Note: the PDK is modified. The flow below ran on IHP SG13G2 with a modified .lib file, in which the cells' delays, pin capacitances and power were randomly rescaled. The results are therefore not those of the original IHP SG13G2. The other PDK files (.lef, .gds, wire RC) are unchanged.

===== config.mk =====
export PLATFORM = ihp-sg13g2
export DESIGN_NAME = activation_memory_ctrl
export DESIGN_NICKNAME = d
export VERILOG_FILES = /design/src/rtl/activation_memory_pkg.sv /design/src/rtl/skew_addr_gen.sv /design/src/rtl/activation_memory_ctrl.sv
export SDC_FILE = /design/constraint.sdc
export NUM_CORES = 1
export LEC_CHECK = 0
export BUFFER_PORTS_ARGS = -buffer_cell sg13g2_buf_2
export CORE_UTILIZATION = 44
export DETAILED_ROUTE_END_ITERATION = 10
export LIB_FILES = /design/modified/sg13g2_stdcell_typ_1p20V_25C.lib
export PLACE_DENSITY = 0.72
export SLEW_MARGIN = 40
export SYNTH_ARGS = -nofsm -noshare
export SYNTH_HDL_FRONTEND = slang
export SYNTH_HIERARCHICAL = 1
export SYNTH_SLANG_ARGS = --single-unit
export TNS_END_PERCENT = 5

===== constraint.sdc =====
create_clock -name clk -period 2.32 [get_ports clk]
set_input_delay 0.116 -clock clk [delete_from_list [all_inputs] [get_ports clk]]
set_output_delay 0.116 -clock clk [all_outputs]
set_load 0.005 [all_outputs]

===== src/rtl/activation_memory_pkg.sv =====
// Shared types and helpers for the activation memory sequencer.
package activation_memory_pkg;

    typedef enum logic {IDLE, DRAIN} state_e;

    localparam int MAX_BANKS = 32;

    function automatic logic [MAX_BANKS-1:0] onehot(input int unsigned bank);
        return {{(MAX_BANKS-1){1'b0}}, 1'b1} << bank;
    endfunction

endpackage


===== src/rtl/skew_addr_gen.sv =====
// Diagonal read-address generator: bank b reads row t-b while that row is inside [0, R).
module skew_addr_gen #(
    parameter int ADDR_WIDTH = 5,
    parameter int BRAM_COUNT = 5
) (
    input  logic [ADDR_WIDTH:0]              i_step,
    input  logic [ADDR_WIDTH:0]              i_rows,
    output logic [BRAM_COUNT*ADDR_WIDTH-1:0] o_addr,
    output logic [BRAM_COUNT-1:0]            o_vld
);
    localparam int STEP_W = ADDR_WIDTH + 1;

    logic [STEP_W-1:0] w_off;

    always_comb begin
        o_addr = '0;
        o_vld  = '0;
        w_off  = '0;
        for (int b = 0; b < BRAM_COUNT; b++) begin
            w_off = i_step - STEP_W'(b);
            if ((i_step >= STEP_W'(b)) && (w_off < i_rows)) begin
                o_vld[b]                               = 1'b1;
                o_addr[b*ADDR_WIDTH +: ADDR_WIDTH]     = w_off[ADDR_WIDTH-1:0];
            end
        end
    end

endmodule


===== src/rtl/activation_memory_ctrl.sv =====
// Stripes a byte stream round-robin across BRAM banks and drains stored rows
// with a per-bank diagonal skew for the systolic array.
module activation_memory_ctrl
    import activation_memory_pkg::*;
#(
    parameter int ADDR_WIDTH = 5,
    parameter int DATA_WIDTH = 8,
    parameter int BRAM_COUNT = 5,
    parameter int SEL_WIDTH  = 4
) (
    input  logic                             clk,
    input  logic                             rst_n,
    input  logic                             wr_valid,
    output logic                             wr_ready,
    input  logic [DATA_WIDTH-1:0]            wr_data,
    input  logic                             rd_start,
    input  logic [ADDR_WIDTH:0]              rd_rows,
    output logic                             busy,
    output logic                             rd_done,
    output logic [BRAM_COUNT-1:0]            lane_valid,
    output logic [ADDR_WIDTH:0]              fill_rows,
    output logic [BRAM_COUNT-1:0]            mem_en_bus,
    output logic [ADDR_WIDTH-1:0]            mem_w_addr,
    output logic [DATA_WIDTH-1:0]            mem_data_in,
    output logic [BRAM_COUNT*ADDR_WIDTH-1:0] mem_r_addr,
    output logic [BRAM_COUNT*SEL_WIDTH-1:0]  mem_data_out_sels
);
    localparam int STEP_W = ADDR_WIDTH + 1;
    localparam int BANK_W = (BRAM_COUNT > 1) ? $clog2(BRAM_COUNT) : 1;
    localparam logic [BANK_W-1:0]     LAST_BANK = BANK_W'(BRAM_COUNT - 1);
    localparam logic [ADDR_WIDTH-1:0] LAST_ROW  = {ADDR_WIDTH{1'b1}};

    state_e                          r_state;
    logic [BANK_W-1:0]               r_bank;
    logic [ADDR_WIDTH-1:0]           r_row;
    logic                            r_full;
    logic [STEP_W-1:0]               r_fill_rows;
    logic [STEP_W-1:0]               r_step;
    logic [STEP_W-1:0]               r_rows;
    logic                            r_issuing;
    logic                            r_last_issue;
    logic [BRAM_COUNT-1:0]           r_issue_vld;
    logic                            r_busy;
    logic                            r_rd_done;
    logic [BRAM_COUNT-1:0]           r_lane_valid;
    logic [BRAM_COUNT-1:0]           r_en_bus;
    logic [ADDR_WIDTH-1:0]           r_w_addr;
    logic [DATA_WIDTH-1:0]           r_data_in;
    logic [BRAM_COUNT*ADDR_WIDTH-1:0] r_r_addr;

    logic                            w_accept;
    logic                            w_start;
    logic [STEP_W-1:0]               w_fill_next;
    logic [STEP_W-1:0]               w_eff_rows;
    logic [STEP_W-1:0]               w_step;
    logic [STEP_W-1:0]               w_rows;
    logic [STEP_W-1:0]               w_last_step;
    logic [BRAM_COUNT*ADDR_WIDTH-1:0] w_addr;
    logic [BRAM_COUNT-1:0]           w_vld;

    assign wr_ready   = (r_state == IDLE) && !r_full && rst_n;
    assign w_accept   = wr_valid && wr_ready;

    // A beat landing in bank 0 opens a new row, so it counts toward a same-cycle drain.
    assign w_fill_next = (w_accept && (r_bank == '0)) ? ({1'b0, r_row} + STEP_W'(1)) : r_fill_rows;
    assign w_eff_rows  = (rd_rows < w_fill_next) ? rd_rows : w_fill_next;
    assign w_start     = rd_start && (r_state == IDLE) && (w_eff_rows != '0);

    assign w_step      = (r_state == IDLE) ? '0 : r_step;
    assign w_rows      = (r_state == IDLE) ? w_eff_rows : r_rows;
    assign w_last_step = w_rows + STEP_W'(BRAM_COUNT - 2);

    skew_addr_gen #(
        .ADDR_WIDTH (ADDR_WIDTH),
        .BRAM_COUNT (BRAM_COUNT)
    ) u_skew (
        .i_step (w_step),
        .i_rows (w_rows),
        .o_addr (w_addr),
        .o_vld  (w_vld)
    );

    always_ff @(posedge clk) begin
        if (!rst_n) begin
            r_state      <= IDLE;
            r_bank       <= '0;
            r_row        <= '0;
            r_full       <= 1'b0;
            r_fill_rows  <= '0;
            r_step       <= '0;
            r_rows       <= '0;
            r_issuing    <= 1'b0;
            r_last_issue <= 1'b0;
            r_issue_vld  <= '0;
            r_busy       <= 1'b0;
            r_rd_done    <= 1'b0;
            r_lane_valid <= '0;
            r_en_bus     <= '0;
            r_w_addr     <= '0;
            r_data_in    <= '0;
            r_r_addr     <= '0;
        end else begin
            r_en_bus     <= '0;
            r_lane_valid <= r_issue_vld;
            r_rd_done    <= r_last_issue;
            case (r_state)
                IDLE: begin
                    r_fill_rows <= w_fill_next;
                    if (w_accept) begin
                        r_en_bus  <= BRAM_COUNT'(onehot(32'(r_bank)));
                        r_w_addr  <= r_row;
                        r_data_in <= wr_data;
                        if (r_bank == LAST_BANK) begin
                            r_bank <= '0;
                            r_row  <= r_row + ADDR_WIDTH'(1);
                            if (r_row == LAST_ROW) begin
                                r_full <= 1'b1;
                            end
                        end else begin
                            r_bank <= r_bank + BANK_W'(1);
                        end
                    end
                    if (w_start) begin
                        r_state      <= DRAIN;
                        r_busy       <= 1'b1;
                        r_rows       <= w_eff_rows;
                        r_step       <= STEP_W'(1);
                        r_r_addr     <= w_addr;
                        r_issue_vld  <= w_vld;
                        r_issuing    <= (w_last_step != '0);
                        r_last_issue <= (w_last_step == '0);
                    end
                end
                DRAIN: begin
                    if (r_issuing) begin
                        r_r_addr     <= w_addr;
                        r_issue_vld  <= w_vld;
                        r_issuing    <= (r_step != w_last_step);
                        r_last_issue <= (r_step == w_last_step);
                        r_step       <= r_step + STEP_W'(1);
                    end else begin
                        r_r_addr     <= '0;
                        r_issue_vld  <= '0;
                        r_last_issue <= 1'b0;
                    end
                    // The rd_done cycle is the final data cycle; the buffer is empty afterwards.
                    if (r_rd_done) begin
                        r_state     <= IDLE;
                        r_busy      <= 1'b0;
                        r_bank      <= '0;
                        r_row       <= '0;
                        r_fill_rows <= '0;
                        r_full      <= 1'b0;
                        r_step      <= '0;
                    end
                end
            endcase
        end
    end

    genvar g;
    generate
        for (g = 0; g < BRAM_COUNT; g++) begin : g_sel
            assign mem_data_out_sels[g*SEL_WIDTH +: SEL_WIDTH] = SEL_WIDTH'(g);
        end
    endgenerate

    assign busy        = r_busy;
    assign rd_done     = r_rd_done;
    assign lane_valid  = r_lane_valid;
    assign fill_rows   = r_fill_rows;
    assign mem_en_bus  = r_en_bus;
    assign mem_w_addr  = r_w_addr;
    assign mem_data_in = r_data_in;
    assign mem_r_addr  = r_r_addr;

endmodule


===== ihp-sg13g2_excerpts/config.mk =====
# Excerpt of ihp-sg13g2/config.mk
# A value set with ?= is a default, which the design's own settings replace.
export DONT_USE_CELLS += \
sg13g2_lgcp_1 \
sg13g2_sighold \
sg13g2_slgcp_1 \
sg13g2_dfrbp_2
export CORE_MARGIN ?= 17.5
export PLACE_DENSITY ?= 0.65
export MIN_ROUTING_LAYER    ?= Metal2
export MAX_ROUTING_LAYER    ?= Metal5

===== ihp-sg13g2_excerpts/tech.lef =====
# Excerpt of ihp-sg13g2/lef/sg13g2_tech.lef
LAYER Metal1
  TYPE ROUTING ;
  DIRECTION HORIZONTAL ;
  PITCH 0.42 ;
  WIDTH 0.16 ;
END Metal1
LAYER Metal2
  TYPE ROUTING ;
  DIRECTION VERTICAL ;
  PITCH 0.48 ;
  WIDTH 0.20 ;
END Metal2
LAYER Metal3
  TYPE ROUTING ;
  DIRECTION HORIZONTAL ;
  PITCH 0.42 ;
  WIDTH 0.20 ;
END Metal3
LAYER Metal4
  TYPE ROUTING ;
  DIRECTION VERTICAL ;
  PITCH 0.48 ;
  WIDTH 0.20 ;
END Metal4
LAYER Metal5
  TYPE ROUTING ;
  DIRECTION HORIZONTAL ;
  PITCH 0.42 ;
  WIDTH 0.20 ;
END Metal5
# Excerpt of ihp-sg13g2/lef/sg13g2_stdcell.lef
SITE CoreSite
  CLASS CORE ;
  SIZE 0.48 BY 3.78 ;
END CoreSite

===== ihp-sg13g2_excerpts/setRC.tcl =====
# Excerpt of ihp-sg13g2/setRC.tcl
# kohm/um and pF/um, for estimates until the routed wires are extracted.
set_layer_rc -layer Metal2 -resistance 2.53519E-03 -capacitance 1.69121E-04
set_layer_rc -layer Metal3 -resistance 1.54329E-03 -capacitance 1.82832E-04
set_layer_rc -layer Metal4 -resistance 6.31424E-04 -capacitance 1.66454E-04
set_layer_rc -layer Metal5 -resistance 6.84051E-04 -capacitance 8.57431E-05
set_wire_rc -signal -resistance 2.07259E-03 -capacitance 1.73072E-04
set_wire_rc -clock -resistance 2.48603E-03 -capacitance 1.44812E-04

===== ihp-sg13g2_excerpts/modified/cells.lib =====
/* Modified .lib (not the original IHP SG13G2 values) */
/* An excerpt, not the whole library; the values are the modified ones that the flow read. It holds,
   for a selection of cell families, the type with the most total area after synthesis of the first
   run. Some cells of the worst setup path after synthesis of the first run are included. Some of
   that path's arcs have their delay table, with only the index points near the path's slews and
   loads. Where several tables fit an arc's edges, the slowest sets its delay; tables that set no
   delay on this path are left out. The other tables are samples, cut to their first index points.
   Other cells, attributes and tables are omitted. */
/* /design/modified/sg13g2_stdcell_typ_1p20V_25C.lib (modified) */
library (sg13g2_stdcell_typ_1p20V_25C) {
  delay_model : table_lookup;
  capacitive_load_unit (1,pf);
  leakage_power_unit : "1pW";
  time_unit : "1ns";
  voltage_unit : "1V";
  nom_voltage : 1.2;
  power_lut_template (POWER_7x7ds1) {
    variable_1 : input_transition_time;
    variable_2 : total_output_net_capacitance;
  }
  lu_table_template (TIMING_DELAY_7x7ds1) {
    variable_1 : input_net_transition;
    variable_2 : total_output_net_capacitance;
  }
  power_lut_template (passive_POWER_7x1ds1) {
    variable_1 : input_transition_time;
  }
  cell (sg13g2_a21oi_1) {
    area : 9.072;
    cell_leakage_power : 156.833;
    pin (Y) {
      direction : "output";
      function : "!((A1*A2)+B1)";
      internal_power () {
        related_pin : "B1";
        rise_power (POWER_7x7ds1) {
          index_1 ("0.0186, 0.0966");
          index_2 ("0.001, 0.0234, 0.039");
          values ( \
            "0.00123468, 0.00148102, 0.0014583", \
            "0.00120195, 0.00134401, 0.00137045" \
          );
        }
      }
    }
    pin (A1) {
      direction : "input";
      capacitance : 0.00235086;
      rise_capacitance : 0.00232902;
      fall_capacitance : 0.0023727;
    }
    pin (A2) {
      direction : "input";
      capacitance : 0.0023786;
      rise_capacitance : 0.00241474;
      fall_capacitance : 0.00234246;
    }
    pin (B1) {
      direction : "input";
      capacitance : 0.00224507;
      rise_capacitance : 0.00230006;
      fall_capacitance : 0.00219008;
    }
  }
  cell (sg13g2_a221oi_1) {
    area : 14.5152;
    pin (Y) {
      direction : "output";
      function : "!((A1*A2)+(B1*B2)+C1)";
      timing () {
        related_pin : "C1";
        timing_sense : negative_unate;
        timing_type : combinational;
        when : "(!A1 * !A2 * B1 * !B2)";
        cell_fall (TIMING_DELAY_7x7ds1) {
          index_1 ("0.0186, 0.0966");
          index_2 ("0.001, 0.0234, 0.039");
          values ( \
            "0.0183713, 0.0559611, 0.081268", \
            "0.0366797, 0.0899667, 0.117301" \
          );
        }
      }
    }
    pin (A1) {
      direction : "input";
      capacitance : 0.00231391;
      rise_capacitance : 0.00229417;
      fall_capacitance : 0.00233364;
    }
    pin (A2) {
      direction : "input";
      capacitance : 0.00234193;
      rise_capacitance : 0.00237959;
      fall_capacitance : 0.00230427;
    }
    pin (B1) {
      direction : "input";
      capacitance : 0.00228113;
      rise_capacitance : 0.00227464;
      fall_capacitance : 0.00228762;
    }
    pin (B2) {
      direction : "input";
      capacitance : 0.00235606;
      rise_capacitance : 0.00240649;
      fall_capacitance : 0.00230563;
    }
    pin (C1) {
      direction : "input";
      capacitance : 0.0022276;
      rise_capacitance : 0.00228803;
      fall_capacitance : 0.00216718;
    }
  }
  cell (sg13g2_and2_1) {
    area : 9.072;
    cell_leakage_power : 306.87;
    pin (X) {
      direction : "output";
      function : "(A*B)";
      timing () {
        related_pin : "B";
        timing_sense : positive_unate;
        timing_type : combinational;
        cell_rise (TIMING_DELAY_7x7ds1) {
          index_1 ("0.0186, 0.0966, 0.174");
          index_2 ("0.001, 0.0234");
          values ( \
            "0.0545656, 0.107574", \
            "0.0783721, 0.131989", \
            "0.0946022, 0.149141" \
          );
        }
      }
    }
    pin (A) {
      direction : "input";
      capacitance : 0.00190692;
      rise_capacitance : 0.00190828;
      fall_capacitance : 0.00190556;
    }
    pin (B) {
      direction : "input";
      capacitance : 0.00190209;
      rise_capacitance : 0.00194212;
      fall_capacitance : 0.00186206;
    }
  }
  cell (sg13g2_buf_1) {
    area : 7.2576;
    cell_leakage_power : 147.825;
    pin (X) {
      direction : "output";
      function : "A";
    }
    pin (A) {
      direction : "input";
      capacitance : 0.00244446;
      rise_capacitance : 0.00247615;
      fall_capacitance : 0.00241277;
    }
  }
  cell (sg13g2_buf_8) {
    area : 23.5872;
    pin (X) {
      direction : "output";
      function : "A";
      timing () {
        related_pin : "A";
        timing_sense : positive_unate;
        timing_type : combinational;
        cell_fall (TIMING_DELAY_7x7ds1) {
          index_1 ("0.0186, 0.0966");
          index_2 ("0.001, 0.1872");
          values ( \
            "0.0523239, 0.106725", \
            "0.0831643, 0.138569" \
          );
        }
      }
    }
    pin (A) {
      direction : "input";
      capacitance : 0.00925104;
      rise_capacitance : 0.00940556;
      fall_capacitance : 0.00909654;
    }
  }
  cell (sg13g2_dfrbpq_1) {
    area : 48.9888;
    cell_leakage_power : 581.988;
    pin (Q) {
      direction : "output";
      function : "IQ";
      timing () {
        related_pin : "CLK";
        timing_sense : non_unate;
        timing_type : rising_edge;
        cell_fall (TIMING_DELAY_7x7ds1) {
          index_1 ("0.0186, 0.0966");
          index_2 ("0.001, 0.0234");
          values ( \
            "0.120342, 0.163112", \
            "0.149677, 0.192545" \
          );
        }
      }
    }
    pin (CLK) {
      direction : "input";
      capacitance : 0.0026312;
      rise_capacitance : 0.00282088;
      fall_capacitance : 0.00240989;
      internal_power () {
        rise_power (passive_POWER_7x1ds1) {
          index_1 ("0.0186, 0.0966, 0.174");
          values ( \
            "0.00706995, 0.00682272, 0.00683962" \
          );
        }
      }
    }
    pin (D) {
      direction : "input";
      capacitance : 0.00134864;
      rise_capacitance : 0.00133905;
      fall_capacitance : 0.00135823;
    }
    pin (RESET_B) {
      direction : "input";
      capacitance : 0.00483233;
      rise_capacitance : 0.00484176;
      fall_capacitance : 0.00482446;
    }
    ff (IQ,IQN) {
      clear : "RESET_B'";
      clocked_on : "CLK";
      next_state : "D";
    }
  }
  cell (sg13g2_inv_1) {
    area : 5.4432;
    cell_leakage_power : 80.0141;
    pin (Y) {
      direction : "output";
      function : "!(A)";
      timing () {
        related_pin : "A";
        timing_sense : negative_unate;
        timing_type : combinational;
        cell_rise (TIMING_DELAY_7x7ds1) {
          index_1 ("0.0186, 0.0966, 0.174");
          index_2 ("0.001, 0.0234");
          values ( \
            "0.0158348, 0.0653706", \
            "0.0306717, 0.0980818", \
            "0.0380837, 0.123993" \
          );
        }
      }
    }
    pin (A) {
      direction : "input";
      capacitance : 0.00286745;
      rise_capacitance : 0.0029192;
      fall_capacitance : 0.00281571;
    }
  }
  cell (sg13g2_mux2_1) {
    area : 18.144;
    cell_leakage_power : 364.582;
    pin (X) {
      direction : "output";
      function : "(!S*A0)+(S*A1)";
      timing () {
        related_pin : "A0";
        timing_sense : positive_unate;
        timing_type : combinational;
        cell_fall (TIMING_DELAY_7x7ds1) {
          index_1 ("0.0186, 0.0966");
          index_2 ("0.001, 0.0234");
          values ( \
            "0.0719172, 0.126996", \
            "0.0952994, 0.151185" \
          );
        }
      }
    }
    pin (A0) {
      direction : "input";
      capacitance : 0.00222444;
      rise_capacitance : 0.00225841;
      fall_capacitance : 0.00219046;
    }
    pin (A1) {
      direction : "input";
      capacitance : 0.00230769;
      rise_capacitance : 0.00234152;
      fall_capacitance : 0.00227386;
    }
    pin (S) {
      direction : "input";
      capacitance : 0.00404025;
      rise_capacitance : 0.00407727;
      fall_capacitance : 0.00400322;
    }
  }
  cell (sg13g2_nand2_1) {
    area : 7.2576;
    cell_leakage_power : 149.492;
    pin (Y) {
      direction : "output";
      function : "!(A*B)";
      internal_power () {
        related_pin : "B";
        rise_power (POWER_7x7ds1) {
          index_1 ("0.0186, 0.0966, 0.174");
          index_2 ("0.001, 0.0234, 0.039");
          values ( \
            "0.00118925, 0.0012792, 0.00126416", \
            "0.00109625, 0.00119621, 0.00119938", \
            "0.00116717, 0.00115861, 0.00118124" \
          );
        }
      }
    }
    pin (A) {
      direction : "input";
      capacitance : 0.0031168;
      rise_capacitance : 0.00316185;
      fall_capacitance : 0.00307176;
    }
    pin (B) {
      direction : "input";
      capacitance : 0.00321637;
      rise_capacitance : 0.00334371;
      fall_capacitance : 0.00308902;
    }
  }
  cell (sg13g2_nand4_1) {
    area : 10.8864;
    pin (Y) {
      direction : "output";
      function : "!(A*B*C*D)";
      timing () {
        related_pin : "D";
        timing_sense : negative_unate;
        timing_type : combinational;
        cell_fall (TIMING_DELAY_7x7ds1) {
          index_1 ("0.0186, 0.0966");
          index_2 ("0.001, 0.0234, 0.039");
          values ( \
            "0.0497738, 0.156534, 0.230063", \
            "0.0652764, 0.173991, 0.247737" \
          );
        }
      }
    }
    pin (A) {
      direction : "input";
      capacitance : 0.00310071;
      rise_capacitance : 0.00313467;
      fall_capacitance : 0.00306675;
    }
    pin (B) {
      direction : "input";
      capacitance : 0.00325117;
      rise_capacitance : 0.00335554;
      fall_capacitance : 0.00314679;
    }
    pin (C) {
      direction : "input";
      capacitance : 0.0032714;
      rise_capacitance : 0.00338949;
      fall_capacitance : 0.0031533;
    }
    pin (D) {
      direction : "input";
      capacitance : 0.00323929;
      rise_capacitance : 0.00337097;
      fall_capacitance : 0.00310761;
    }
  }
  cell (sg13g2_nor2_1) {
    area : 7.2576;
    cell_leakage_power : 181.602;
    pin (Y) {
      direction : "output";
      function : "!(A+B)";
    }
    pin (A) {
      direction : "input";
      capacitance : 0.00234132;
      rise_capacitance : 0.00231938;
      fall_capacitance : 0.00236327;
    }
    pin (B) {
      direction : "input";
      capacitance : 0.00224768;
      rise_capacitance : 0.00230443;
      fall_capacitance : 0.00219091;
    }
  }
  cell (sg13g2_nor2b_1) {
    area : 9.072;
    pin (Y) {
      direction : "output";
      function : "!(A+!B_N)";
      timing () {
        related_pin : "B_N";
        timing_sense : positive_unate;
        timing_type : combinational;
        cell_fall (TIMING_DELAY_7x7ds1) {
          index_1 ("0.0186, 0.0966");
          index_2 ("0.001, 0.0234");
          values ( \
            "0.0630537, 0.120823", \
            "0.0987865, 0.15782" \
          );
        }
      }
    }
    pin (A) {
      direction : "input";
      capacitance : 0.00225108;
      rise_capacitance : 0.00230798;
      fall_capacitance : 0.00219418;
    }
    pin (B_N) {
      direction : "input";
      capacitance : 0.00174477;
      rise_capacitance : 0.00176802;
      fall_capacitance : 0.00172152;
    }
  }
  cell (sg13g2_o21ai_1) {
    area : 9.072;
    cell_leakage_power : 271.01;
    pin (Y) {
      direction : "output";
      function : "!((A1+A2)*B1)";
      timing () {
        related_pin : "A1";
        timing_sense : negative_unate;
        timing_type : combinational;
        cell_rise (TIMING_DELAY_7x7ds1) {
          index_1 ("0.0186, 0.0966");
          index_2 ("0.001, 0.0234, 0.039");
          values ( \
            "0.043447, 0.145358, 0.21514", \
            "0.0619764, 0.166421, 0.236387" \
          );
        }
      }
    }
    pin (A1) {
      direction : "input";
      capacitance : 0.00370871;
      rise_capacitance : 0.0038106;
      fall_capacitance : 0.00360681;
    }
    pin (A2) {
      direction : "input";
      capacitance : 0.00367466;
      rise_capacitance : 0.00388029;
      fall_capacitance : 0.00346903;
    }
    pin (B1) {
      direction : "input";
      capacitance : 0.00353059;
      rise_capacitance : 0.00362958;
      fall_capacitance : 0.0034316;
    }
  }
  cell (sg13g2_or2_1) {
    area : 9.072;
    cell_leakage_power : 126.385;
    pin (X) {
      direction : "output";
      function : "(A+B)";
      timing () {
        related_pin : "A";
        timing_sense : positive_unate;
        timing_type : combinational;
        cell_fall (TIMING_DELAY_7x7ds1) {
          index_1 ("0.0186, 0.0966");
          index_2 ("0.001, 0.0234");
          values ( \
            "0.0704735, 0.119606", \
            "0.0927869, 0.142544" \
          );
        }
      }
    }
    pin (A) {
      direction : "input";
      capacitance : 0.00251812;
      rise_capacitance : 0.00250849;
      fall_capacitance : 0.00252775;
    }
    pin (B) {
      direction : "input";
      capacitance : 0.00234306;
      rise_capacitance : 0.00239594;
      fall_capacitance : 0.00229018;
    }
  }
  cell (sg13g2_tiehi) {
    area : 7.2576;
    cell_leakage_power : 115.552;
    pin (L_HI) {
      direction : "output";
      function : "1";
    }
  }
  cell (sg13g2_xnor2_1) {
    area : 14.5152;
    cell_leakage_power : 301.889;
    pin (Y) {
      direction : "output";
      function : "!(A^B)";
      timing () {
        related_pin : "A";
        timing_sense : non_unate;
        timing_type : combinational;
        cell_rise (TIMING_DELAY_7x7ds1) {
          index_1 ("0.0186, 0.0966, 0.174");
          index_2 ("0.001, 0.0234");
          values ( \
            "0.041341, 0.141675", \
            "0.0622727, 0.166123", \
            "0.0752759, 0.187239" \
          );
        }
      }
    }
    pin (A) {
      direction : "input";
      capacitance : 0.00421634;
      rise_capacitance : 0.00424124;
      fall_capacitance : 0.00419145;
    }
    pin (B) {
      direction : "input";
      capacitance : 0.00381623;
      rise_capacitance : 0.00383221;
      fall_capacitance : 0.00380026;
    }
  }
}

# results with the modified .lib
# The excerpt's cells in the synthesized netlist of the first run

Instances and area:

| cell             | number | area of all instances (um2) |
|---|---|---|
| dfrbpq_1         | 85     | 4164.0 |
| nand2_1          | 131    | 950.7 |
| a21oi_1          | 80     | 725.8 |
| o21ai_1          | 62     | 562.5 |
| nor2_1           | 55     | 399.2 |
| buf_1            | 46     | 333.8 |
| mux2_1           | 17     | 308.4 |
| and2_1           | 32     | 290.3 |
| inv_1            | 43     | 234.1 |
| xnor2_1          | 16     | 232.2 |
| a221oi_1         | 14     | 203.2 |
| nor2b_1          | 10     | 90.7 |
| or2_1            | 10     | 90.7 |
| buf_8            | 3      | 70.8 |
| nand4_1          | 5      | 54.4 |
| tiehi            | 1      | 7.3 |
| other types (20) | 132    | 1498.3 |
| total            | 742    | 10216.5 |

# Worst setup path after synthesis of the first run, arc by arc

Ideal clock, no wire load.

Path kind: register to register
Launch clock arrival: 0.0000 ns

Arcs:

| cell     | arc      | edge in and out | input slew (ns) | fanout | output load (pF) | arc delay (ns) | arrival at the output (ns) |
|---|---|---|---|---|---|---|---|
| dfrbpq_1 | CLK -> Q | rise -> fall    | 0.0000          | 1      | 0.0091           | 0.1288         | 0.1288 |
| buf_8    | A -> X   | fall -> fall    | 0.0294          | 7      | 0.0231           | 0.0631         | 0.1919 |
| nor3_2   | A -> Y   | fall -> rise    | 0.0204          | 1      | 0.0034           | 0.0867         | 0.2786 |
| nand4_1  | D -> Y   | rise -> fall    | 0.0668          | 1      | 0.0038           | 0.0730         | 0.3516 |
| buf_4    | A -> X   | fall -> fall    | 0.0510          | 5      | 0.0174           | 0.0742         | 0.4258 |
| mux2_1   | S -> X   | fall -> rise    | 0.0244          | 1      | 0.0042           | 0.0946         | 0.5204 |
| buf_4    | A -> X   | rise -> rise    | 0.0267          | 6      | 0.0179           | 0.0739         | 0.5942 |
| and2_1   | B -> X   | rise -> rise    | 0.0294          | 1      | 0.0042           | 0.0654         | 0.6596 |
| buf_4    | A -> X   | rise -> rise    | 0.0240          | 4      | 0.0108           | 0.0679         | 0.7275 |
| a221oi_1 | C1 -> Y  | rise -> fall    | 0.0238          | 1      | 0.0023           | 0.0219         | 0.7494 |
| a221oi_1 | A1 -> Y  | fall -> rise    | 0.0460          | 1      | 0.0042           | 0.1060         | 0.8554 |
| buf_4    | A -> X   | rise -> rise    | 0.0886          | 5      | 0.0257           | 0.1069         | 0.9623 |
| mux2_1   | S -> X   | rise -> fall    | 0.0374          | 4      | 0.0106           | 0.1295         | 1.0918 |
| mux2_1   | A1 -> X  | fall -> fall    | 0.0421          | 12     | 0.0352           | 0.1554         | 1.2472 |
| nor2b_1  | B_N -> Y | fall -> fall    | 0.0931          | 3      | 0.0093           | 0.1189         | 1.3661 |
| mux2_1   | A0 -> X  | fall -> fall    | 0.0469          | 1      | 0.0031           | 0.0856         | 1.4517 |
| nand3_1  | C -> Y   | fall -> rise    | 0.0269          | 1      | 0.0024           | 0.0233         | 1.4750 |
| a22oi_1  | A1 -> Y  | rise -> fall    | 0.0220          | 1      | 0.0025           | 0.0383         | 1.5132 |
| or2_1    | A -> X   | fall -> fall    | 0.0308          | 5      | 0.0119           | 0.0980         | 1.6112 |
| inv_1    | A -> Y   | fall -> rise    | 0.0408          | 2      | 0.0051           | 0.0300         | 1.6412 |
| and2_1   | B -> X   | rise -> rise    | 0.0255          | 1      | 0.0032           | 0.0618         | 1.7030 |
| nand2_1  | A -> Y   | rise -> fall    | 0.0232          | 1      | 0.0023           | 0.0223         | 1.7253 |
| a21oi_1  | A2 -> Y  | fall -> rise    | 0.0187          | 1      | 0.0013           | 0.0416         | 1.7669 |

Arrival time: 1.7669 ns
Required time: 2.2263 ns
Path slack: 0.4594 ns

# results with the modified .lib
==> reports/qor_table.md, run 1 <==
| Group | Quantity | Value |
|---|---|---|
| outcome | Status | finished with violations |
| outcome | Failing checks | max-fanout violations |
| final layout | Count of nets after finishing | 958 |
| timing | Post-route clock skew | 0.00755 ns |
| yosys | Count of yosys warnings during synthesis | 4 |
| yosys | Top cells by instance count after synthesis | 131 x sg13g2_nand2_1, 85 x sg13g2_dfrbpq_1, 80 x sg13g2_a21oi_1, 62 x sg13g2_o21ai_1, 55 x sg13g2_nor2_1 |
| timing | Headroom to the max-slew limit | 82.3% |
| yosys | Top cell type's share of synthesized area | 40.8% |
| cts | Insertion delay of the later-clocked pin in the worst-skew pair | 0.25 ns |
| final layout | Fill cells | 1,285 |
| placed design | HPWL after DPL | 15.7 mm |
| setup path | Ordered cell list for the critical path | nor3_2 > nand4_1 > buf_4 > buf_1 > mux2_1 > buf_1 > or2_1 > o21ai_1 > a221oi_1 > buf_2 > mux2_1 > mux2_1 > buf_1 > nor2b_1 > mux2_1 > nand3_1 > a22oi_1 > or2_1 > inv_1 > and2_1 > nand2_1 > a21oi_1 |
| yosys | Number of synthesized register bits | 85 |
| yosys | Prevailing post-synth register cell | sg13g2_dfrbpq_1 |
| detailed routing | Drt initial violations | 337 |
| global routing | Global route total overflow | 0 |
| run | Max_cap viols | 0 |
| final layout | Fraction of final layout cells with drive strength greater than 1 | 12.5% |
| die | Inserted tap cell count | 0 |
| timing | Worst-case setup margin in the final layout | 0.165 ns |
| setup path | CP Launch Type | register |
| detailed routing | Remaining antenna violation count after routing | 0 |
| power and ir drop | Pwr dens | 233 mW/mm2 |
| power and ir drop | Fraction of power spent switching nets | 24.4% |
| global routing | Number of global-route vias before repair | 5,327 |
| detailed routing | Ratio of routed vias to standard cells | 5.58 |
| cts | Post-cts resize count | 0 |
| detailed routing | Routed length per placed instance | 21.4 um |
| power and ir drop | Power share of the clock group | 45.0% |
| setup path | End of the worst register-to-register path | mem_r_addr[21]$_SDFFE_PN0P_ |
| die | Number of top-level design ports | 95 |
| die | Std-Cell Core Area | 0.0224 mm2 |
| yosys | Top cell type by total area after synthesis | sg13g2_dfrbpq_1 |
| die | Die area | 0.0351 mm2 |
| die | Chip Width | 187 um |
| setup path | Maximum fanout along the worst path | 7 |
| timing | Worst-Margin Slew | 0.444 ns |
| setup path | Kind of end point of the critical path | register |
| yosys | Library cells used by synthesis | 36 |
| power and ir drop | Internal power summed over all cells | 2.18 mW |
| global routing | Antenna violations before repair | 0 |
| setup path | Reg-to-reg setup timing slack | 0.17 ns |
| global routing | Pin count of the biggest net entering global routing | 17 |
| die | Initial core utilization | 45.7% |
| yosys | Most instantiated library cell after synthesis | sg13g2_nand2_1 |
| timing | Crit path time final | 2.15 ns |
| setup path | Category of the critical setup timing path | register to register |
| cts | CTS tree | done |
| power and ir drop | Combinational fraction of design power | 9.4% |
| yosys | Most area-consuming cells after synthesis | sg13g2_dfrbpq_1 41%, sg13g2_nand2_1 9.3%, sg13g2_a21oi_1 7.1% |
| setup path | Worst path slowest cell | sg13g2_dfrbpq_1 |
| power and ir drop | Share of total power in sequential cells | 45.7% |
| timing | Final hold violation count | 0 |
| final layout | Layout area overhead | 21.3% |
| cts | TritonCTS Buffers | 17 |
| hold path | Worst min-delay path endpoint | lane_valid[4]$_SDFF_PN0_ |
| yosys | Part of the Yosys area used for sequential elements | 40.8% |
| yosys | Mean post-synth cell area | 13.8 um2 |
| timing | Final-report max-slew violation count | 0 |
| global routing | First-pass GRT wire length | 33.6 mm |
| cts | Clock transition at the registers of the reported paths | 0.02 ns |
| die | Number of cell rows | 39 |
| hold path | Worst hold stages | 2 |
| setup path | Delay of the slowest cell on the worst path | 0.18 ns |
| power and ir drop | Peak supply drop | 0.00898 V |
| setup path | Depth of the most critical reg-to-reg path | 22 |
| cts | Root Buffer Master | sg13g2_buf_8 |
| setup path | WP data arrival | 2.31 ns |
| placed design | Post-placement setup slack | 0.0198 ns |
| yosys | Synthesized instance count | 742 |
| hold path | Class of the most critical hold timing path | primary input to register |
| yosys | Syn Std Cell Area | 0.0102 mm2 |
| cts | Number of clock sinks | 85 |
| timing | Setup repair after global routing missed its margin | false |
| timing | Max-fanout violation count | 1 |
| timing | Total Negative Setup Slacks | 0 ns |
| setup path | Count of buffer and inverter cells on the critical path | 6 |
| setup path | CP top delay family | simple AND/OR/NAND/NOR gates |
| setup path | Crit path required time | 2.48 ns |
| global routing | GRT Total Usage | 7.94% |
| placed design | Placer Congestion | 0.507 |
| power and ir drop | Leakage component of the power | 1280 nW |
| detailed routing | Routed Wire Length | 20.3 mm |
| placed design | Input/output buffers | 74 |
| timing | Setup violators final | 0 |
| detailed routing | Number of iterations in the first detailed-routing pass | 5 |
| detailed routing | Total DRC errors in the routed layout | 0 |
| power and ir drop | Power dissipated by switching net loads | 704 uW |
| timing | Highest achievable clock rate | 464 MHz |
| cts | Number of H-tree branching levels | 4 |
| final layout | Diodes inserted | 0 |
| detailed routing | Routed via count | 5,295 |
| setup path | Cell occurring most often along the worst timing path | sg13g2_mux2_1 |
| timing | Part of the cycle the worst path needs | 92.9% |
| setup path | Worst reg2reg path startpoint | r_bank[0]$_SDFFE_PN0P_ |
| die | Die extent in y | 187 um |
| hold path | Start point of the worst min-delay path | rst_n |
| cts | Maximum clock insertion buffer count | 2 |
==> cell usage in the layout (no fill, tap or decap), drive strengths merged, types with 6 or more instances in the layout <==
cell         count
a221oi          14
nor2b           10
tiehi           90
nand2b          16
xor2             7
tielo           15
dfrbpq          85
nor3            12
o21ai           62
nand2          131
xnor2           16
a22oi           11
a21o             6
buf            171
nand3           26
nor2            60
inv             43
dlygate4sd3      8
a21oi           82
mux2            17
and2            32
or2             10
nor4             8
==> registers in the layout, summed over array words and instances, names as in the netlist, 5 cells and up <==
register,flops
fill_rows,6
lane_valid,5
mem_data_in,8
mem_en_bus,5
mem_r_addr,25
mem_w_addr,5
r_issue_vld,5
r_row,5
r_rows,6
r_step,6
==> cell type report <==
class,instances,area (um2),area share (%)
Tie cell,105,762,6.15
Timing Repair Buffer,151,1330,10.7
Inverter,43,234,1.89
Multi-Input combinational cell,537,5050,40.7
Clock buffer,28,849,6.85
Sequential cell,85,4160,33.6
==> power by group through the flow <==
stage / combinational, mW / clock [mW] / sequential (mW)
4_1_cts: 0.261 / 1.33 / 1.32
2_1_floorplan: 0.187 / 0 / 1.32
6_report: 0.270 / 1.30 / 1.32
3_5_place_dp: 0.253 / 0 / 1.33
3_3_place_gp: 0.252 / 0 / 1.32
5_1_grt: 0.310 / 1.38 / 1.32
==> worst max-delay path by stage <==
stage | from | end | cells past startpoint
after floorplan | r_bank[0]$_SDFFE_PN0P_ | mem_r_addr[21]$_SDFFE_PN0P_ | 22
after global placement | r_bank[0]$_SDFFE_PN0P_ | mem_r_addr[21]$_SDFFE_PN0P_ | 20
after detailed placement | r_bank[0]$_SDFFE_PN0P_ | mem_r_addr[21]$_SDFFE_PN0P_ | 20
after CTS | r_bank[0]$_SDFFE_PN0P_ | mem_r_addr[21]$_SDFFE_PN0P_ | 20
after global routing | r_bank[0]$_SDFFE_PN0P_ | mem_r_addr[21]$_SDFFE_PN0P_ | 22
final | r_bank[0]$_SDFFE_PN0P_ | mem_r_addr[21]$_SDFFE_PN0P_ | 22
==> logic make-up after synthesis <==
kind of cell           share of synthesized area, %
flip-flops                                     40.8
AND/OR/NAND/NOR                                26.3
other                                         0.142
multiplexers                                   3.02
XOR/XNOR                                       3.27
AO/OA/AOI/OAI                                  16.8
buffers and inverters                          9.70
==> repair_timing <==
action | in CTS | in global routing
setup buffers | 0 | 9
endpoints found under the hold margin | 8 | 0
endpoints found under the setup margin | 0 | 35
hold buffers | 8 | 0
==> through the flow <==
| step | utilization [%] | std cells | hold WS, ns | area [um2] | total power, mW |
|---|---|---|---|---|---|
| after global placement | 50.7 | 904 | 0.200 | 11300 | 1.58 |
| after CTS | 55.1 | 940 | 0.0272 | 12300 | 2.90 |
| after floorplan | - | 845 | 0.186 | 11000 | 1.51 |
| after detailed placement | 50.7 | 904 | 0.200 | 11300 | 1.58 |
| final | 55.4 | 949 | 0.0473 | 12400 | 2.88 |
| after global routing | 55.4 | 949 | 0.0223 | 12400 | 3.01 |
==> worst reg2reg max path, stage by stage (launching register included) <==
cell and delay, ns:
sg13g2_dfrbpq_1 0.18, sg13g2_nor3_2 0.11, sg13g2_nand4_1 0.07, sg13g2_buf_4 0.08, sg13g2_buf_1 0.06, sg13g2_mux2_1 0.11, sg13g2_buf_1 0.11, sg13g2_or2_1 0.07
sg13g2_o21ai_1 0.03, sg13g2_a221oi_1 0.07, sg13g2_buf_2 0.11, sg13g2_mux2_1 0.15, sg13g2_mux2_1 0.15, sg13g2_buf_1 0.09, sg13g2_nor2b_1 0.17, sg13g2_mux2_1 0.11
sg13g2_nand3_1 0.05, sg13g2_a22oi_1 0.07, sg13g2_or2_1 0.11, sg13g2_inv_1 0.04, sg13g2_and2_1 0.06, sg13g2_nand2_1 0.02, sg13g2_a21oi_1 0.04
==> layer usage <==
metal | track usage [%] | vias up | routed length (um)
Metal2 | 20.1 | 2346 | 10500
Metal4 | 0 | 0 | 600
Metal1 | - | 2825 | -
Metal5 | 0 | - | 0
Metal3 | 12.5 | 124 | 9150
No activity file was read; power rests on OpenSTA's default activity.
==> inputs of run 2 (changes only) <==
--- a/config.mk
+++ b/config.mk
@@ -5,6 +5,7 @@
 export SDC_FILE = /design/constraint.sdc
 export NUM_CORES = 1
 export LEC_CHECK = 0
+export ABC_AREA = 1
 export BUFFER_PORTS_ARGS = -buffer_cell sg13g2_buf_2
 export CORE_UTILIZATION = 44
 export DETAILED_ROUTE_END_ITERATION = 10
# results with the modified .lib
==> reports/qor_table.md, run 2 <==
| Group | Quantity | Value | Change |
|---|---|---|---|
| yosys | Part of the Yosys area used for sequential elements | 40.7% | -0.074 points |
| timing | Headroom to the max-slew limit | 88.6% | +6.3 points |
| timing | Setup violators final | 0 | unchanged |
| global routing | Number of global-route vias before repair | 5,291 | -0.68% |
| yosys | Post-synthesis mux area share | 0% | -3.0 points |
| yosys | Most instantiated library cell after synthesis | sg13g2_nand2_1 |  |
| outcome | Status | finished with violations |  |
| setup path | Worst path slowest cell | sg13g2_nand4_1 |  |
| timing | Final-report max-slew violation count | 0 | unchanged |
| cts | Post-CTS repair timing setup buffer count | 0 | unchanged |
| yosys | Count of yosys warnings during synthesis | 4 | unchanged |
| detailed routing | Remaining antenna violation count after routing | 0 | unchanged |
| final layout | Fraction of final layout cells with drive strength greater than 1 | 11.6% | -0.96 points |
| yosys | Synthesized instance count | 842 | +13% |
| final layout | Layout area overhead | 19.4% |  |
| hold path | Class of the most critical hold timing path | primary input to register |  |
| yosys | Area share of xor/xnor cells in the synthesized design | 1.56% | -1.7 points |
| timing | Final hold violation count | 0 | unchanged |
| setup path | CP Launch Type | register |  |
| power and ir drop | Leakage component of the power | 1270 nW | -0.54% |
| die | Die area | 0.0352 mm2 | +0.14% |
| cts | Number of H-tree branching levels | 4 | unchanged |
| detailed routing | Routed length per placed instance | 19.5 um | -8.7% |
| global routing | Antenna violations before repair | 0 | unchanged |
| global routing | Global route total overflow | 0 | unchanged |
| cts | Insertion delay of the later-clocked pin in the worst-skew pair | 0.25 ns | about the same |
| die | Std-Cell Core Area | 0.0224 mm2 | +0.32% |
| die | Die extent in y | 188 um | about the same |
| setup path | Delay of the slowest cell on the worst path | 0.27 ns | +0.09 ns |
| yosys | Dominant combinational cell family by area after synthesis | simple AND/OR/NAND/NOR gates |  |
| cts | Hold buffer count at CTS | 0 | -8 |
| cts | Post-cts resize count | 0 | unchanged |
| detailed routing | Detailed-routed wire length on Metal3 | 9.35 mm | +2.2% |
| final layout | Fill cells | 1,369 | +6.5% |
| yosys | Mean post-synth cell area | 12.2 um2 | -12% |
| detailed routing | Number of iterations in the first detailed-routing pass | 4 | -1 |
| timing | Total Negative Setup Slacks | 0 ns | unchanged |
| detailed routing | Sum of Metal4 wire segment lengths after detailed routing | 636 um | +6.0% |
| placed design | HPWL after DPL | 15.9 mm | +0.84% |
| timing | Crit path time final | 2.01 ns | -0.146 ns |
| yosys | Prevailing post-synth register cell | sg13g2_dfrbpq_1 |  |
| final layout | Final core occ | 54.5% | -0.94 points |
| cts | Maximum clock insertion buffer count | 2 | unchanged |
| yosys | Syn Std Cell Area | 0.0102 mm2 | +0.18% |
| cts | Root Buffer Master | sg13g2_buf_8 |  |
| yosys | Number of synthesized register bits | 85 | unchanged |
| die | Number of cell rows | 39 | unchanged |
| setup path | Ordered cell list for the critical path | nor2_2 > nand4_1 > o21ai_1 > nand2_1 > o21ai_1 > inv_1 > nand2_1 > nand2_2 > nand2_2 > nand2b_1 > nand2_1 > nand4_1 > nand3b_1 > nand3_1 > nand2_1 > buf_2 > buf_1 > nand2b_1 > nand3_1 > inv_1 |  |
| global routing | First-pass GRT wire length | 31.9 mm | -4.9% |
| setup path | Maximum fanout along the worst path | 8 | +1 |
| setup path | Category of the critical setup timing path | register to register |  |
| detailed routing | Ratio of routed vias to standard cells | 5.20 | -6.8% |
| setup path | Cell occurring most often along the worst timing path | sg13g2_nand2_1 |  |
| timing | Part of the cycle the worst path needs | 86.6% | -6.3 points |
| timing | Post-route clock skew | 0.00871 ns | +0.00116 ns |
| cts | Clock transition at the registers of the reported paths | 0.02 ns | about the same |
| cts | Number of clock sinks | 85 | unchanged |
| setup path | Kind of end point of the critical path | register |  |
| final layout | Max reg flops | 25 | unchanged |
| cts | TritonCTS Buffers | 17 | unchanged |
| cts | CTS tree | done |  |
| power and ir drop | Pwr dens | 319 mW/mm2 | +37% |
| run | Max_cap viols | 0 | unchanged |
| yosys | Library cells used by synthesis | 29 | -19% |
| die | Initial core utilization | 45.6% | -0.063 points |
| timing | Worst-Margin Slew | 0.287 ns | -0.158 ns |
| final layout | Most frequent cells in the layout | 216 x sg13g2_nand2_1, 166 x sg13g2_inv_1, 130 x sg13g2_nand3_1 |  |
| detailed routing | Routed Wire Length | 20.1 mm | -1.1% |
| final layout | Diodes inserted | 0 | unchanged |
| final layout | Count of nets after finishing | 1,037 | +8.2% |
| yosys | Top cells by instance count after synthesis | 216 x sg13g2_nand2_1, 166 x sg13g2_inv_1, 130 x sg13g2_nand3_1, 85 x sg13g2_dfrbpq_1, 75 x sg13g2_nand2b_1 |  |
| yosys | Area fraction in and, or, nand and nor cells after synthesis | 36.2% | +9.8 points |
| yosys | Top cell type by total area after synthesis | sg13g2_dfrbpq_1 |  |
| power and ir drop | Peak supply drop | 0.0137 V | +52% |
| detailed routing | Routed Metal2 length | 10.1 mm | -4.4% |
| detailed routing | Drt initial violations | 236 | -30% |
| yosys | Most area-consuming cells after synthesis | sg13g2_dfrbpq_1 41%, sg13g2_nand2_1 15%, sg13g2_nand3_1 12% |  |
| final layout | Leading cell type in the layout, fill and taps excluded | sg13g2_nand2_1 |  |
| setup path | Crit path required time | 2.48 ns | about the same |
| outcome | Failing checks | max-fanout violations |  |
| global routing | Pin count of the biggest net entering global routing | 17 | unchanged |
| detailed routing | Routed via count | 5,344 | +0.93% |
| timing | Highest achievable clock rate | 498 MHz | +7.3% |
| placed design | Placer Congestion | 0.534 | +5.4% |
| detailed routing | Total DRC errors in the routed layout | 0 | unchanged |
| placed design | Input/output buffers | 74 | unchanged |
| setup path | Count of buffer and inverter cells on the critical path | 4 | -2 |
| timing | Max-fanout violation count | 1 | unchanged |
| setup path | CP top delay family | simple AND/OR/NAND/NOR gates |  |
| die | Chip Width | 188 um | about the same |
| yosys | Post-synthesis compound-gate area fraction | 7.02% | -9.8 points |
| die | Inserted tap cell count | 0 | unchanged |
| yosys | Top cell type's share of synthesized area | 40.7% | -0.074 points |
| setup path | WP data arrival | 2.17 ns | -0.14 ns |
| global routing | GRT Total Usage | 7.68% | -0.27 points |
| die | Number of top-level design ports | 95 | unchanged |
| timing | Setup repair after global routing missed its margin | false |  |
run 2: cell types whose count changed in the layout (fill, tap and decap cells not counted), sizes merged, moves of 17 or more:
cell and delta:
buf -39, nand2 +90, and2 -29, nand2b +59, a21oi -55, inv +130
nand3 +104, nor2 -55, o21ai -23, mux2 -17
run 2: cell type report:
| class | count | area [um2] | area share, % |
|---|---|---|---|
| Clock buffer | 28 | 849 | 6.95 |
| Sequential cell | 85 | 4160 | 34.1 |
| Tie cell | 105 | 762 | 6.24 |
| Inverter | 173 | 969 | 7.93 |
| Multi-Input combinational cell | 533 | 4580 | 37.5 |
| Timing Repair Buffer | 104 | 893 | 7.31 |
run 2: worst register-to-register path, stage by stage, from the launching register on:
cell and delay, ns:
sg13g2_dfrbpq_1 0.17, sg13g2_nor2_2 0.15, sg13g2_nand4_1 0.27, sg13g2_o21ai_1 0.22
sg13g2_nand2_1 0.06, sg13g2_o21ai_1 0.03, sg13g2_inv_1 0.03, sg13g2_nand2_1 0.03
sg13g2_nand2_2 0.07, sg13g2_nand2_2 0.05, sg13g2_nand2b_1 0.05, sg13g2_nand2_1 0.04
sg13g2_nand4_1 0.06, sg13g2_nand3b_1 0.07, sg13g2_nand3_1 0.07, sg13g2_nand2_1 0.16
sg13g2_buf_2 0.14, sg13g2_buf_1 0.14, sg13g2_nand2b_1 0.04, sg13g2_nand3_1 0.05
sg13g2_inv_1 0.03
run 2: report_power, final:
| group | total (mW) | switching [mW] | internal, mW |
|---|---|---|---|
| logic | 1.02 | 0.718 | 0.305 |
| clock network | 1.30 | 0.492 | 0.805 |
| registers | 1.58 | 0.0897 | 1.49 |
| total | 3.90 | 1.30 | 2.60 |
run 2: metal layers:
| metal | track usage [%] | vias to the layer above | part of all wire, % |
|---|---|---|---|
| Metal1 | - | 2889 | - |
| Metal4 | 0.0377 | 0 | 3.2 |
| Metal5 | 0 | - | 0 |
| Metal3 | 12.8 | 137 | 47 |
| Metal2 | 18.4 | 2318 | 50 |
run 2: worst paths after layout:
path | cells after the start | startpoint | slack (ns) | endpoint
worst min register to register | 2 | r_last_issue$_SDFFE_PN0P_ | 0.20 | rd_done$_SDFF_PN0_
worst min-delay path | 4 | wr_data[3] | 0.02 | mem_data_in[3]$_SDFFE_PN0P_
worst max register to register | 20 | r_bank[0]$_SDFFE_PN0P_ | 0.31 | mem_r_addr[20]$_SDFFE_PN0P_
worst max-delay path | 20 | r_bank[0]$_SDFFE_PN0P_ | 0.31 | mem_r_addr[20]$_SDFFE_PN0P_
run 2: cell families after synthesis:
kind of cell	count (synthesis)
flops	85
xor+xnor	11
buf+inv	222
other cells	2
compound gates	75
simple gates	447
run 2: stage by stage:
stage	hold slack, ns	instance area [um2]	total power, mW	setup slack [ns]	std cells
after floorplan	0.183	11000	2.31	0.908	945
after global placement	0.193	11400	2.60	0.376	1000
after detailed placement	0.193	11400	2.61	0.328	1000
after CTS	0.00934	12200	3.94	0.323	1028
after global routing	0.0108	12200	4.17	0.141	1028
final	0.0212	12200	3.90	0.312	1028
==> inputs of run 3 (changes only) <==
--- a/config.mk
+++ b/config.mk
@@ -11,6 +11,7 @@
 export DETAILED_ROUTE_END_ITERATION = 10
 export LIB_FILES = /design/modified/sg13g2_stdcell_typ_1p20V_25C.lib
 export PLACE_DENSITY = 0.72
+export RECOVER_POWER = 25
 export SLEW_MARGIN = 40
 export SYNTH_ARGS = -nofsm -noshare
 export SYNTH_HDL_FRONTEND = slang
# results with the modified .lib
==> reports/qor_table.md, run 3 (synthesized netlist as in run 2, its figures left out) <==
| Group | Quantity | Value | Change |
|---|---|---|---|
| setup path | Reg-to-reg setup timing slack | 0.32 ns | about the same |
| setup path | Cell occurring most often along the worst timing path | sg13g2_nand2_1 |  |
| placed design | Input/output buffers | 74 | unchanged |
| setup path | End of the worst register-to-register path | mem_r_addr[20]$_SDFFE_PN0P_ |  |
| outcome | Status | finished with violations |  |
| die | Initial core utilization | 45.6% | unchanged |
| global routing | First-pass GRT wire length | 31.9 mm | unchanged |
| power and ir drop | Pwr dens | 320 mW/mm2 | +0.27% |
| global routing | Pin count of the biggest net entering global routing | 17 | unchanged |
| die | Inserted tap cell count | 0 | unchanged |
| timing | Worst-Margin Slew | 0.287 ns | +0.0000508 ns |
| die | Number of cell rows | 39 | unchanged |
| global routing | GRT Total Usage | 7.68% | unchanged |
| timing | Max-fanout violation count | 1 | unchanged |
| final layout | Fill cells | 1,375 | +0.44% |
| detailed routing | Number of iterations in the first detailed-routing pass | 5 | +1 |
| detailed routing | Drt initial violations | 260 | +10% |
| timing | Post-route clock skew | 0.00896 ns | +0.000252 ns |
| setup path | Worst reg2reg path startpoint | r_bank[0]$_SDFFE_PN0P_ |  |
| final layout | Most frequent cells in the layout | 216 x sg13g2_nand2_1, 166 x sg13g2_inv_1, 130 x sg13g2_nand3_1 |  |
| placed design | HPWL after DPL | 15.9 mm | unchanged |
| hold path | Worst hold stages | 4 | unchanged |
| setup path | Delay of the slowest cell on the worst path | 0.27 ns | about the same |
| setup path | Crit. path cell count | 20 | unchanged |
| timing | Headroom to the max-slew limit | 88.6% | about the same |
| power and ir drop | Peak supply drop | 0.0136 V | -0.27% |
| timing | Final-report max-slew violation count | 0 | unchanged |
| final layout | Count of nets after finishing | 1,037 | unchanged |
| hold path | Class of the most critical hold timing path | primary input to register |  |
| cts | Hold buffer count at CTS | 0 | unchanged |
| timing | Final hold violation count | 0 | unchanged |
| timing | Worst-case setup margin in the final layout | 0.318 ns | +0.00637 ns |
| final layout | Layout area overhead | 18.8% |  |
| die | Chip Width | 188 um | unchanged |
| detailed routing | Ratio of routed vias to standard cells | 5.17 | -0.47% |
| cts | Maximum clock insertion buffer count | 2 | unchanged |
| setup path | Ordered cell list for the critical path | nor2_2 > nand4_1 > o21ai_1 > nand2_1 > o21ai_1 > inv_1 > nand2_1 > nand2_2 > nand2_2 > nand2b_1 > nand2_1 > nand4_1 > nand3b_1 > nand3_1 > nand2_1 > buf_2 > buf_1 > nand2b_1 > nand3_1 > inv_1 |  |
| timing | Highest achievable clock rate | 499 MHz | +0.32% |
| setup path | End point of the critical path | mem_r_addr[20]$_SDFFE_PN0P_ |  |
| cts | Root Buffer Master | sg13g2_buf_8 |  |
| final layout | Max reg flops | 25 | unchanged |
| timing | Part of the cycle the worst path needs | 86.3% | -0.27 points |
| global routing | Global route total overflow | 0 | unchanged |
| timing | Hold slack final | 0.0213 ns | +0.000139 ns |
| setup path | CP top delay family | simple AND/OR/NAND/NOR gates |  |
| global routing | Global Route Metal4 Usage | 0.0377% | unchanged |
| placed design | Placed Instances | 1,000 | unchanged |
| setup path | Kind of end point of the critical path | register |  |
| final layout | Leading cell type in the layout, fill and taps excluded | sg13g2_nand2_1 |  |
| placed design | Placer Congestion | 0.534 | unchanged |
| setup path | Worst path slowest cell | sg13g2_nand4_1 |  |
| cts | Number of H-tree branching levels | 4 | unchanged |
| setup path | Maximum fanout along the worst path | 8 | unchanged |
| global routing | Global-route Metal3 utilization | 12.8% | unchanged |
| global routing | Layer with the highest usage | Metal2 |  |
| cts | Clock transition at the registers of the reported paths | 0.02 ns | about the same |
| setup path | Crit path required time | 2.48 ns | about the same |
| global routing | Antenna violations before repair | 0 | unchanged |
| final layout | Post-route cell area | 0.0122 mm2 | -0.45% |
| cts | CTS tree | done |  |
| die | Number of top-level design ports | 95 | unchanged |
| cts | Post-cts resize count | 0 | unchanged |
| detailed routing | Routed Wire Length | 20.0 mm | -0.16% |
| placed design | Post-placement cell area | 0.0114 mm2 | unchanged |
| timing | Total Negative Setup Slacks | 0 ns | unchanged |
| cts | Number of clock sinks | 85 | unchanged |
| timing | Setup violators final | 0 | unchanged |
| setup path | Count of buffer and inverter cells on the critical path | 4 | unchanged |
| outcome | Failing checks | max-fanout violations |  |
| timing | Setup repair after global routing missed its margin | false |  |
| detailed routing | Total DRC errors in the routed layout | 0 | unchanged |
| die | Die area | 0.0352 mm2 | unchanged |
| setup path | Crit. Startpoint | r_bank[0]$_SDFFE_PN0P_ |  |
| setup path | Depth of the most critical reg-to-reg path | 20 | unchanged |
| final layout | Seq. cell area | 0.00416 mm2 | unchanged |
| detailed routing | Routed via count | 5,319 | -0.47% |
| detailed routing | Routed length per placed instance | 19.5 um | -0.16% |
| final layout | Fin cells | 1,028 | unchanged |
| setup path | CP Launch Type | register |  |
| setup path | WP data arrival | 2.17 ns | about the same |
| final layout | Area occupied by multi-input gates | 0.00458 mm2 | unchanged |
| cts | TritonCTS Buffers | 17 | unchanged |
| final layout | Fraction of final layout cells with drive strength greater than 1 | 8.66% | -2.9 points |
| global routing | Number of global-route vias before repair | 5,291 | unchanged |
| timing | Crit path time final | 2.00 ns | -0.00637 ns |
| cts | Post-CTS repair timing setup buffer count | 0 | unchanged |
| die | Std-Cell Core Area | 0.0224 mm2 | unchanged |
| cts | Insertion delay of the later-clocked pin in the worst-skew pair | 0.25 ns | about the same |
| placed design | Post-placement setup slack | 0.328 ns | unchanged |
| setup path | Category of the critical setup timing path | register to register |  |
| final layout | Diodes inserted | 0 | unchanged |
| run | Max_cap viols | 0 | unchanged |
| die | Die extent in y | 188 um | unchanged |
| global routing | Metal2 capacity usage during global routing | 18.4% | unchanged |
| power and ir drop | Leakage component of the power | 1280 nW | +0.29% |
| detailed routing | Remaining antenna violation count after routing | 0 | unchanged |
## run 3: cell count changes in the layout (fill, tap and decap cells not counted)
cell / before / now
sg13g2_buf_1: 28 / 58
sg13g2_buf_2: 87 / 57
## run 3: area by class of cell
type,count,area share [%]
multi-input combinational,533,37.7
sequential,85,34.2
inverter,173,7.97
clock buffer,28,6.98
timing repair buffer,104,6.89
tie,105,6.27
## run 3: worst reg2reg max path, stage by stage (launching register included)
cell	delay, ns
sg13g2_dfrbpq_1	0.16
sg13g2_nor2_2	0.15
sg13g2_nand4_1	0.27
sg13g2_o21ai_1	0.23
sg13g2_nand2_1	0.06
sg13g2_o21ai_1	0.03
sg13g2_inv_1	0.03
sg13g2_nand2_1	0.03
sg13g2_nand2_2	0.07
sg13g2_nand2_2	0.05
sg13g2_nand2b_1	0.05
sg13g2_nand2_1	0.04
sg13g2_nand4_1	0.06
sg13g2_nand3b_1	0.07
sg13g2_nand3_1	0.07
sg13g2_nand2_1	0.16
sg13g2_buf_2	0.14
sg13g2_buf_1	0.13
sg13g2_nand2b_1	0.04
sg13g2_nand3_1	0.05
sg13g2_inv_1	0.03
## run 3: how the worst min path moves through the flow
stage | from | end
floorplan | r_last_issue$_SDFFE_PN0P_ | rd_done$_SDFF_PN0_
global placement | r_issue_vld[1]$_SDFFE_PN0P_ | lane_valid[1]$_SDFF_PN0_
detailed placement | r_issue_vld[3]$_SDFFE_PN0P_ | lane_valid[3]$_SDFF_PN0_
CTS | wr_data[5] | mem_data_in[5]$_SDFFE_PN0P_
global route | wr_data[3] | mem_data_in[3]$_SDFFE_PN0P_
finish | wr_data[3] | mem_data_in[3]$_SDFFE_PN0P_
## run 3: metrics by stage
step                util, %  total power, mW
floorplan                 -             2.31
global placement       50.7             2.60
detailed placement     50.7             2.61
CTS                    54.5             3.94
global route           54.2             4.16
finish                 54.2             3.89
## run 3: power by group
part | internal [mW] | switching [mW]
logic | 0.298 | 0.716
registers | 1.49 | 0.0888
clock network | 0.805 | 0.494
total | 2.59 | 1.30
## run 3: metal layers
metal | vias up | routed length [um]
Metal5 | - | 13
Metal4 | 4 | 592
Metal3 | 128 | 9310
Metal2 | 2298 | 10100
Metal1 | 2889 | -
